### src/rtl/alu_seq_pkg.sv
// Shared types for the registered sequential ALU and its shift-add multiplier.
package alu_seq_pkg;

  typedef enum logic [2:0] {
    FN_ADD  = 3'b000,
    FN_ORR  = 3'b001,
    FN_ANDR = 3'b010,
    FN_CAT  = 3'b011,
    FN_MUL  = 3'b100,
    FN_ACC  = 3'b101,
    FN_CLR  = 3'b110,
    FN_RSV  = 3'b111
  } func_t;

  typedef enum logic {
    S_IDLE = 1'b0,
    S_MUL  = 1'b1
  } state_t;

endpackage

### src/rtl/seq_multiplier.sv
// Iterative unsigned shift-add multiplier: one partial-product step per cycle, N steps per product.
module seq_multiplier #(
  parameter int unsigned N = 4
) (
  input  logic             Clock,
  input  logic             Reset_b,
  input  logic             start,
  input  logic [N-1:0]     a,
  input  logic [N-1:0]     b,
  output logic             busy,
  output logic             done,
  output logic [2*N-1:0]   product
);

  localparam int unsigned CW = $clog2(N + 1);
  localparam logic [CW-1:0] CountInit = CW'(N);
  localparam logic [CW-1:0] CountOne  = CW'(1);

  logic [2*N-1:0] mcand_q;
  logic [N-1:0]   mplier_q;
  logic [2*N-1:0] partial_q;
  logic [2*N-1:0] partial_d;
  logic [CW-1:0]  count_q;

  always_comb begin
    partial_d = partial_q + (mplier_q[0] ? mcand_q : '0);
  end

  assign busy    = (count_q != '0);
  // Final step: the product is taken from the adder so the caller can latch it on the same edge.
  assign done    = busy && (count_q == CountOne);
  assign product = partial_d;

  always_ff @(posedge Clock or negedge Reset_b) begin
    if (!Reset_b) begin
      mcand_q   <= '0;
      mplier_q  <= '0;
      partial_q <= '0;
      count_q   <= '0;
    end else if (start) begin
      mcand_q   <= {{N{1'b0}}, a};
      mplier_q  <= b;
      partial_q <= '0;
      count_q   <= CountInit;
    end else if (busy) begin
      mcand_q   <= mcand_q << 1;
      mplier_q  <= mplier_q >> 1;
      partial_q <= partial_d;
      count_q   <= count_q - CountOne;
    end
  end

endmodule

### src/rtl/alu_seq.sv
// Registered ALU with valid/ready input, accumulate/clear modes and an iterative multiplier.
module alu_seq
  import alu_seq_pkg::*;
#(
  parameter int unsigned N = 4
) (
  input  logic             Clock,
  input  logic             Reset_b,
  input  logic [N-1:0]     A,
  input  logic [N-1:0]     B,
  input  logic [2:0]       Function,
  input  logic             In_valid,
  output logic             In_ready,
  output logic [2*N-1:0]   ALUout,
  output logic             Out_valid,
  output logic             Overflow
);

  state_t         state_q, state_d;
  logic [2*N-1:0] aluout_q, aluout_d;
  logic           overflow_q, overflow_d;
  logic           out_valid_q, out_valid_d;

  logic           mul_start;
  logic           mul_busy;
  logic           mul_done;
  logic [2*N-1:0] mul_product;

  func_t          fn;
  logic [2*N-1:0] add_sum;
  logic [2*N:0]   acc_sum;

  assign fn      = func_t'(Function);
  assign add_sum = {{N{1'b0}}, A} + {{N{1'b0}}, B};
  // ACC reads the result register as it stood before the edge, so chained ACCs compose.
  assign acc_sum = {1'b0, aluout_q} + {{(N + 1){1'b0}}, A};

  seq_multiplier #(
    .N(N)
  ) u_mul (
    .Clock   (Clock),
    .Reset_b (Reset_b),
    .start   (mul_start),
    .a       (A),
    .b       (B),
    .busy    (mul_busy),
    .done    (mul_done),
    .product (mul_product)
  );

  always_comb begin
    state_d     = state_q;
    aluout_d    = aluout_q;
    overflow_d  = overflow_q;
    out_valid_d = 1'b0;
    mul_start   = 1'b0;

    unique case (state_q)
      S_IDLE: begin
        if (In_valid) begin
          unique case (fn)
            FN_ADD: begin
              aluout_d    = add_sum;
              overflow_d  = 1'b0;
              out_valid_d = 1'b1;
            end
            FN_ORR: begin
              aluout_d    = {{(2 * N - 1){1'b0}}, |{A, B}};
              out_valid_d = 1'b1;
            end
            FN_ANDR: begin
              aluout_d    = {{(2 * N - 1){1'b0}}, &{A, B}};
              out_valid_d = 1'b1;
            end
            FN_CAT: begin
              aluout_d    = {A, B};
              out_valid_d = 1'b1;
            end
            FN_MUL: begin
              mul_start = 1'b1;
              state_d   = S_MUL;
            end
            FN_ACC: begin
              aluout_d    = acc_sum[2*N-1:0];
              overflow_d  = acc_sum[2*N];
              out_valid_d = 1'b1;
            end
            FN_CLR: begin
              aluout_d    = '0;
              overflow_d  = 1'b0;
              out_valid_d = 1'b1;
            end
            FN_RSV: begin
            end
          endcase
        end
      end
      S_MUL: begin
        if (mul_done) begin
          aluout_d    = mul_product;
          out_valid_d = 1'b1;
          state_d     = S_IDLE;
        end
      end
    endcase
  end

  always_ff @(posedge Clock or negedge Reset_b) begin
    if (!Reset_b) begin
      state_q     <= S_IDLE;
      aluout_q    <= '0;
      overflow_q  <= 1'b0;
      out_valid_q <= 1'b0;
    end else begin
      state_q     <= state_d;
      aluout_q    <= aluout_d;
      overflow_q  <= overflow_d;
      out_valid_q <= out_valid_d;
    end
  end

  assign In_ready  = (state_q == S_IDLE) && !mul_busy;
  assign ALUout    = aluout_q;
  assign Out_valid = out_valid_q;
  assign Overflow  = overflow_q;

endmodule

### config.mk
export PLATFORM = asap7
export DESIGN_NAME = alu_seq
export DESIGN_NICKNAME = d
export VERILOG_FILES = /design/src/rtl/alu_seq_pkg.sv /design/src/rtl/seq_multiplier.sv /design/src/rtl/alu_seq.sv
export SDC_FILE = /design/constraint.sdc
export NUM_CORES = 1
export LEC_CHECK = 0
export BUFFER_PORTS_ARGS = -buffer_cell BUFx2_ASAP7_75t_R
export CAP_MARGIN = 25
export CORE_MARGIN = 1
export CORE_UTILIZATION = 65
export CORNER = WC
export CTS_CLUSTER_SIZE = 14
export DETAILED_ROUTE_END_ITERATION = 12
export HOLD_SLACK_MARGIN = 12.0
export PLACE_DENSITY = 0.87
export SLEW_MARGIN = 20
export SYNTH_ARGS = -nofsm -noshare
export SYNTH_HDL_FRONTEND = slang
export SYNTH_HIERARCHICAL = 1
export SYNTH_MINIMUM_KEEP_SIZE = 0
export SYNTH_SLANG_ARGS = --single-unit
export TNS_END_PERCENT = 50
### constraint.sdc
# times in ps, capacitances in fF
create_clock -name Clock -period 1360 [get_ports Clock]
set_input_delay 272 -clock Clock [delete_from_list [all_inputs] [get_ports Clock]]
set_output_delay 272 -clock Clock [all_outputs]
set_load 3 [all_outputs]
==> impl_metrics.yaml, run 1 <==
power:
  powerDensity_nw_per_um2: 3815
  total_power_mw: 0.1726
  peakVddDrop_mv: 1.009
  p_leak_nw: 396.2
worst_setup_path:
  worst_path_dominant_cell_family: "buffers and inverters"
  cp_common_cell: "BUFx2"
  path_class: "reg -> out"
  critPathRequiredTime_ps: 1088
  max_stage_delay_ps: 126
  setup.worst_path.start_class: "register"
  worstPathMaxFanout: 22
  path_buf_inv: 3
  crit_chain: "AND3x1, INVx1, BUFx2, NOR2x1, BUFx2"
  endpoint_kind: "output pin"
  critPathSlowestCell: "AND3x1"
  worstPathArrival_ps: 512
detailed_routing:
  vias_per_cell: 7.352
  wl_um: 777
  drc: 0
  ant_nets: 0
  num_vias: 3073
  firstDrtPassIters: 5
  drt_iter0_drc: 89
  post_drt_wl_per_cell_um: 1.859
cts:
  cts_root_buf: "BUFx2"
  clkTransAtPathRegs_ps: 52
  holdBufCountCts: 0
  clk_path_buf_depth: 2
  numCtsBuffers: 5
  ctsResizeCount: 0
  postCtsSetupBuffers: 0
  cts_tree: "built"
  clk_latency_ps: 76
  cts.sinks: 34
  htreeDepth: 2
layout:
  fillers: 324
  drive_gt1_share_pct: 32.22
  syn_to_final_growth_pct: 8.121
  utilization_pct: 72.27
  final_cells: 418
  seqCellArea_um2: 12.89
  multi_input_comb_area_um2: 24.49
  nNetsFinal: 379
  antenna_cells: 0
timing:
  fin_skew_ps: 7.465
  maxSlewViolCount: 0
  slew_headroom_pct: 27.73
  holdWs_ps: 80.80
  max_freq_ghz: 1.276
  period_minus_slack_ps: 783.6
  min_period_over_period_pct: 57.62
  hold_viol_final: 0
  worst_slew_pin_slew_ps: 231.3
  setup_viol: 0
  setup-tns-final_ps: 0
  rsz0062_at_grt: "false"
global_route:
  grt_util_all_layers_pct: 9.769
  first_global_vias: 2802
  overflow: 0
  grt_pass1_wl_um: 1268
  grt_max_degree: 35
die:
  io_pins: 25
  die_area_um2: 100.4
  core_um2: 62.58
  die_x_um: 10.02
  initial_core_util_pct: 66.85
  fp-row-count: 29
  dieHeight_um: 10.02
logic_synthesis:
  synth_ff_type: "DFFASRHQNx1"
  synthArstFlopShare_pct: 100.0
  syn_inst: 322
  synth_warnings: 33
  ys_ff_latch: 34
  syn_avg_cell_area_um2: 0.1299
  synthDistinctLibCells: 42
  yosysSeqAreaShare_pct: 30.81
  netlist_area_um2: 41.83
placed_design:
  hpwl_um: 577.2
  port-buffer-count: 24
  dpl.cell_count: 410
  globalplace.congestion: 0.5665
flow_run:
  drv_cap: 0
outcome:
  status: "finished clean"
min_path:
  hold_class: "reg -> reg"
## state kept, by name (all words and copies together), names as in the netlist
| register | cells |
|---|---|
| u_mul/mplier_q | 4 |
| u_mul/mcand_q | 8 |
| u_mul/count_q | 3 |
| Overflow | 1 |
| Out_valid | 1 |
| state_q | 1 |
| ALUout | 8 |
| u_mul/partial_q | 8 |
## path summary, 6_finish.rpt
path,from,to,slack (ps),cells past startpoint
max in group asynchronous,Reset_b,u_mul/partial_q[6],1074,1
hold / removal,Overflow,Overflow,81,1
setup reg to reg,u_mul/mplier_q[0],ALUout[6],678,13
min in group asynchronous,Reset_b,u_mul/mplier_q[2],233,1
hold reg to reg,Overflow,Overflow,81,1
setup / recovery,u_mul/count_q[0],In_ready,576,5
## placed cells by master (no fill, tap or decap), drive strengths merged
cell,count
AO221,9
OA33,2
AO21,24
AO22,7
OR4,6
OAI22,2
AND5,2
NOR2,11
AOI211,1
OR2,16
TIEHI,34
XNOR2,19
AOI21,7
AND2,5
OR3,10
XOR2,2
INV,43
NAND2,23
NAND3,2
BUF,34
OR5,2
FA,6
AO211,3
OA21,11
OAI21,4
MAJ,4
AND3,12
OA211,17
AO32,4
DFFASRHQN,34
AND4,4
## logic make-up after synthesis
| group | Yosys count | synth area share, % |
|---|---|---|
| simple gates | 93 | 20.49 |
| compound gates | 91 | 25.62 |
| buf+inv | 71 | 10.42 |
| flops | 34 | 30.81 |
| xor+xnor | 21 | 8.261 |
| fa+ha+maj | 10 | 4.183 |
| other cells | 2 | 0.2091 |
## per-stage QoR
step / instance area [µm²] / worst slack [ps]
3_3_place_gp: 44.41 / 565.3
5_1_grt: 45.23 / 555.6
3_5_place_dp: 44.41 / 562.0
2_1_floorplan: 43.23 / 688.1
6_report: 45.23 / 576.4
4_1_cts: 45.23 / 578.0
## power breakdown
group          internal (mW)  total (mW)  leakage (nW)  switching [mW]
clock                0.00782      0.0155          13.2         0.00768
sequential            0.0354      0.0509          77.7          0.0154
combinational         0.0568       0.106           305          0.0490
total                  0.100       0.173           396          0.0721
## cell type report
| type | count | area share, % |
|---|---|---|
| multi-input combinational | 215 | 54.16 |
| sequential | 34 | 28.50 |
| inverter | 43 | 4.320 |
| timing repair buffer | 26 | 4.191 |
| tie | 34 | 3.288 |
| tap | 58 | 3.740 |
| clock buffer | 8 | 1.805 |
## layer usage
layer | part of all wire, % | wire length (µm) | global-route usage, %
M2 | 33 | 256 | 22.05
M3 | 53 | 412 | 20.40
M7 | 0 | 0 | 0
M5 | 2.8 | 22 | 2.809
M6 | 0 | 0 | 0
M4 | 11 | 85 | 2.245
## cell usage after synthesis (5+ instances only)
cell type     n  area [µm²]
INVx1        41       1.793
DFFASRHQNx1  34       12.89
AO21x1       23       2.012
NAND2x1      23       2.012
BUFx2        17       1.239
OA211x2      17       1.983
OR2x2        16       1.400
XNOR2x2      14       2.245
AND3x1       12       1.050
NOR2x1       11      0.9623
OA21x2       11       1.123
AO221x1       9       1.312
OR3x1         9      0.7873
AOI21x1       7      0.8165
BUFx3         7      0.6124
FAx1          6       1.225
AND2x2        5      0.4374
OR4x1         5      0.5103
XNOR2x1       5      0.8748
Power figures use the tool's default switching activity.
==> run 2: changes to the inputs <==
CORE_UTILIZATION = 61   (was 65)
PLACE_DENSITY = 0.83   (was 0.87)
clock period = 780 ps   (was 1360 ps; I/O delays follow)
==> run 2 against run 1 <==
Effect of this change: sequential cell count stayed put; critical path type is now reg -> reg; design area increased by 0.35%; hold slack gained 0.32 ps; critical endpoint is now ALUout[6]; final cell count is 0.72% higher; register-to-register slack lost 510 ps.
==> impl_metrics.yaml, run 2 (same netlist as run 1, synthesis figures left out) <==
detailed_routing:
  vias_per_cell: 7.297
  post_drt_wl_per_cell_um: 1.917
  num_vias: 3072
  wl_um: 807
  drc: 0
  drt_iter0_drc: 110
  ant_nets: 0
  firstDrtPassIters: 6
placed_design:
  port-buffer-count: 24
  hpwl_um: 594.1
  globalplace.congestion: 0.5613
worst_setup_path:
  worstPathMaxFanout: 4
  cp_common_cell: "AO21x1"
  critPathRequiredTime_ps: 857
  endpoint_kind: "register"
  critPathSlowestCell: "DFFASRHQNx1"
  path_class: "reg -> reg"
  max_stage_delay_ps: 124
  setup.worst_path.start_class: "register"
  crit_chain: "OR3x2, FAx1, INVx1, AO21x1, AO21x1, OA21x2, OA21x2, XNOR2x1, OR2x2, AND2x2, AO21x1, AO32x1"
  worstPathArrival_ps: 687
  r2r_slack_ps: 170
power:
  seqPwrFrac_pct: 29.7
  clkPwrFrac_pct: 8.9
  combPwrFrac_pct: 61.3
  swShare_pct: 41.87
  peakVddDrop_mv: 1.868
  powerDensity_nw_per_um2: 6626
  power.internal_mw: 0.1744
  netSwitchingPower_mw: 0.1259
  p_leak_nw: 399.4
cts:
  ctsResizeCount: 0
  numCtsBuffers: 5
  htreeDepth: 2
  cts.sinks: 34
  clk_latency_ps: 78
  postCtsSetupBuffers: 0
  cts_root_buf: "BUFx2"
  clkTransAtPathRegs_ps: 54
  cts_tree: "built"
  clk_path_buf_depth: 2
  holdBufCountCts: 0
die:
  initial_core_util_pct: 62.92
  core_um2: 66.48
  fp-row-count: 30
  dieHeight_um: 10.28
  die_x_um: 10.28
  io_pins: 25
  die_area_um2: 105.7
layout:
  antenna_cells: 0
  syn_to_final_growth_pct: 8.505
  fillers: 374
  final_cell_mix: "41 x INVx1, 34 x DFFASRHQNx1, 34 x TIEHIx1"
  drive_gt1_share_pct: 32.41
  nNetsFinal: 381
  final_common_cell: "INVx1"
  utilization_pct: 68.27
min_path:
  hold_class: "reg -> reg"
timing:
  slew_headroom_pct: 26.06
  hold_viol_final: 0
  min_period_over_period_pct: 78.23
  setup-tns-final_ps: 0
  rsz0062_at_grt: "false"
  max_freq_ghz: 1.639
  maxSlewViolCount: 0
  worst_slew_pin_slew_ps: 236.6
  setup_viol: 0
  period_minus_slack_ps: 610.2
  fin_skew_ps: 8.927
global_route:
  grt_max_degree: 35
  grt_pass1_wl_um: 1307
  overflow: 0
  grt_util_all_layers_pct: 9.440
  first_global_vias: 2813
flow_run:
  drv_cap: 0
outcome:
  status: "finished clean"
-- run 2: changes by cell type in the layout (fill, tap and decap cells not counted) --
| cell | delta |
|---|---|
| BUFx10 | +1 |
| BUFx2 | +1 |
| BUFx8 | -1 |
-- run 2: final cells by class --
cell class              instances  area [µm²]  area share [%]
inverters                      43       1.954           4.305
flip-flops and latches         34       12.89           28.40
repair buffers                 28       2.041           4.497
multi-input cells             215       24.49           53.97
well taps                      60       1.750           3.855
tie cells                      34       1.487           3.277
clock buffers                   7      0.7727           1.703
-- run 2: worst paths after layout --
path / startpoint / end / depth (start not counted)
setup / recovery: u_mul/mcand_q[0] / ALUout[6] / 12
hold / removal: Overflow / Overflow / 1
setup reg to reg: u_mul/mcand_q[0] / ALUout[6] / 12
hold reg to reg: Overflow / Overflow / 1
max in group asynchronous: Reset_b / u_mul/mcand_q[6] / 1
min in group asynchronous: Reset_b / u_mul/mcand_q[3] / 1
-- run 2: layer usage --
layer | track usage (%) | up-vias | wire length (µm)
M3 | 19.72 | 223 | 424
M2 | 21.23 | 1701 | 272
M1 | - | 1127 | -
M7 | 0 | - | 0
M4 | 2.395 | 21 | 89
M6 | 0 | 0 | 0
M5 | 2.492 | 0 | 22
-- run 2: metrics by stage --
step	instance area [µm²]	setup WS [ps]	total power, mW	cells	hold WS (ps)
floorplan	43.23	109.6	0.2619	354	79.17
global placement	44.61	181.3	0.2705	414	81.93
detailed placement	44.61	173.0	0.2733	414	82.78
CTS	45.39	165.3	0.3001	421	81.66
global route	45.39	148.5	0.3112	421	84.70
finish	45.39	169.8	0.3008	421	81.12
-- run 2: power by group through the flow --
stage / logic, mW / clock network [mW] / registers, mW
finish: 0.185 / 0.0269 / 0.0894
global route: 0.192 / 0.0282 / 0.0909
CTS: 0.184 / 0.0272 / 0.0890
detailed placement: 0.183 / 0 / 0.0901
global placement: 0.181 / 0 / 0.0895
floorplan: 0.183 / 0 / 0.0792
-- run 2: worst max-delay path, delay by kind of cell (launching register included) --
family,cells,cell delay [ps]
and+or+nand+nor,3,139
xor gates and xnor gates,1,30
DFF,1,124
adders and majority gates,1,62
AOI/OAI and AO/OA,6,222
buffers and inverters,1,32
==> run 3: changes to the inputs <==
ABC_AREA = 1   (was unset)
CORE_UTILIZATION = 55   (was 61)
PLACE_DENSITY = 0.79   (was 0.83)
clock period = 510 ps   (was 780 ps; I/O delays follow)
==> run 3 against run 2 <==
Effect of this change: design area down 0.19%; sequential cell count did not move; wire length fell by 11%; die area up 5.4%; maximum frequency increased by 24%; hold slack got worse by 18 ps; via count fell by 9.8%; clock-buffer cell count down 1; largest power group unchanged; first-iteration DRC count down 52%; sequential share of layout area grew 0.055 points; area after synthesis fell by 3.8%.
==> impl_metrics.yaml, run 3 <==
cts:
  cts.sinks: 34
  clk_latency_ps: 76
  htreeDepth: 2
  clk_path_buf_depth: 2
  cts_root_buf: "BUFx2"
  holdBufCountCts: 0
  clkTransAtPathRegs_ps: 49
  postCtsSetupBuffers: 0
  cts_tree: "built"
  numCtsBuffers: 5
worst_setup_path:
  path_class: "reg -> reg"
  setup.worst_path.start_class: "register"
  cp_common_cell: "OAI21x1"
  worstPathMaxFanout: 13
  endpoint_kind: "register"
  critPathRequiredTime_ps: 558
  r2r_cells: 12
  worstPathArrival_ps: 540
  max_stage_delay_ps: 112
  crit_chain: "BUFx6f, BUFx3, NOR2x2, XOR2x2, NOR2x2, NAND2x1, NOR2x1, OAI21x1, NAND2x1, INVx1, OAI21x1, OAI21x1"
  critPathSlowestCell: "DFFASRHQNx1"
timing:
  rsz0062_at_grt: "false"
  worst_slew_pin_slew_ps: 235.9
  holdWs_ps: 62.64
  min_period_over_period_pct: 96.31
  setup_viol: 0
  setup_ws_ps: 18.82
  setup-tns-final_ps: 0
  maxSlewViolCount: 0
  max_freq_ghz: 2.036
  fin_skew_ps: 8.466
  period_minus_slack_ps: 491.2
  hold_viol_final: 0
  slew_headroom_pct: 26.29
placed_design:
  dpl.cell_count: 420
  place_ws_ps: 14.91
  hpwl_um: 586.1
  port-buffer-count: 24
  globalplace.congestion: 0.5786
min_path:
  hold_class: "in -> async"
die:
  dieHeight_um: 10.55
  io_pins: 25
  die_area_um2: 111.4
  initial_core_util_pct: 56.71
  die_x_um: 10.55
  fp-row-count: 31
  core_um2: 70.96
logic_synthesis:
  synth_common_cells: "46 x INVx1, 36 x OAI21x1, 34 x DFFASRHQNx1, 30 x NOR2x1, 18 x AO21x1"
  netlist_area_um2: 40.24
  synthDistinctLibCells: 40
  syn_inst: 300
  yosysMostFrequentCell: "INVx1"
  synth_warnings: 33
  synth_top_area_share_pct: 32.03
  synthArstFlopShare_pct: 100.0
  yosysTopAreaCell: "DFFASRHQNx1"
  synth_ff_type: "DFFASRHQNx1"
  syn_avg_cell_area_um2: 0.1341
  synth_area_leaders: "DFFASRHQNx1 32%, OAI21x1 10%, NOR2x1 6.5%, INVx1 5.0%, XOR2x2 4.4%"
  yosysSeqAreaShare_pct: 32.03
  ys_ff_latch: 34
flow_run:
  drv_cap: 0
detailed_routing:
  drc: 0
  vias_per_cell: 6.507
  firstDrtPassIters: 3
  num_vias: 2772
  drt_iter0_drc: 53
  post_drt_wl_per_cell_um: 1.695
  ant_nets: 0
  wl_um: 722
power:
  p_leak_nw: 407.4
  clkPwrFrac_pct: 7.6
  swShare_pct: 48.23
  netSwitchingPower_mw: 0.2065
  seqPwrFrac_pct: 29.3
  peakVddDrop_mv: 2.464
  power.internal_mw: 0.2212
  combPwrFrac_pct: 63.1
  powerDensity_nw_per_um2: 9449
layout:
  final_cells: 426
  nNetsFinal: 385
  final_common_cell: "INVx1"
  fillers: 391
  syn_to_final_growth_pct: 12.57
  final_cell_mix: "46 x INVx1, 40 x BUFx2, 36 x OAI21x1"
  antenna_cells: 0
  drive_gt1_share_pct: 25.82
global_route:
  grt_util_all_layers_pct: 8.546
  grt_pass1_wl_um: 1217
  first_global_vias: 2652
  overflow: 0
  grt_max_degree: 35
outcome:
  status: "finished clean"
==> run 3: cells by family after synthesis <==
logic type,share of synthesized area (%)
buffers and inverters,9.855
adders and majority gates,3.043
AOI/OAI and AO/OA,27.46
xor gates and xnor gates,5.580
and+or+nand+nor,21.81
other,0.2174
DFF,32.03
==> run 3: final timing paths <==
| path | from | endpoint | slack (ps) |
|---|---|---|---|
| setup reg to reg | u_mul/mplier_q[0] | ALUout[7] | 19 |
| hold reg to reg | u_mul/mcand_q[7] | u_mul/mcand_q[7] | 86 |
| min in group Clock | B[1] | ALUout[1] | 63 |
| hold / removal | Reset_b | u_mul/partial_q[5] | 63 |
| setup / recovery | u_mul/mplier_q[0] | ALUout[7] | 19 |
| max in group asynchronous | Reset_b | u_mul/mplier_q[0] | 387 |
==> run 3: layout make-up <==
type / instances / area [µm²] / share of cell area, %
tap: 62 / 1.808 / 3.991
sequential: 34 / 12.89 / 28.45
tie: 34 / 1.487 / 3.283
timing repair buffer: 38 / 2.901 / 6.405
multi-input combinational: 200 / 23.30 / 51.43
inverter: 52 / 2.377 / 5.246
clock buffer: 6 / 0.5395 / 1.191
==> run 3: worst max-delay path: cells and delay by family, from the launching register on <==
kind | cells | cell delay [ps]
compound gates | 3 | 63
simple gates | 5 | 111
buf+inv | 3 | 108
xor+xnor | 1 | 69
flops | 1 | 112
==> run 3: routing by layer <==
layer,vias to the layer above,routed length [µm],track usage [%]
M1,1061,-,-
M7,-,0,0
M2,1565,265,18.98
M5,0,19,2.280
M4,23,57,2.337
M6,0,0,0
M3,123,380,17.86
==> run 3: power by group through the flow <==
stage	logic (mW)	registers [mW]	clock network, mW
floorplan	0.248	0.120	0
global placement	0.266	0.126	0
detailed placement	0.270	0.127	0
CTS	0.271	0.125	0.0331
global route	0.284	0.128	0.0348
finish	0.270	0.125	0.0326
==> run 3: repair_timing <==
item / 4_1_cts / 5_1_grt
resized for setup: 0 / 1
setup endpoints to repair: 0 / 2
hold endpoints to repair: 0 / 0
==> run 3: stage by stage <==
step | area [µm²] | utilization [%] | power, mW
floorplan | 41.64 | - | 0.3679
global placement | 44.73 | 63.04 | 0.3922
detailed placement | 44.73 | 63.04 | 0.3968
CTS | 45.27 | 63.80 | 0.4288
global route | 45.30 | 63.84 | 0.4466
finish | 45.30 | 63.84 | 0.4280
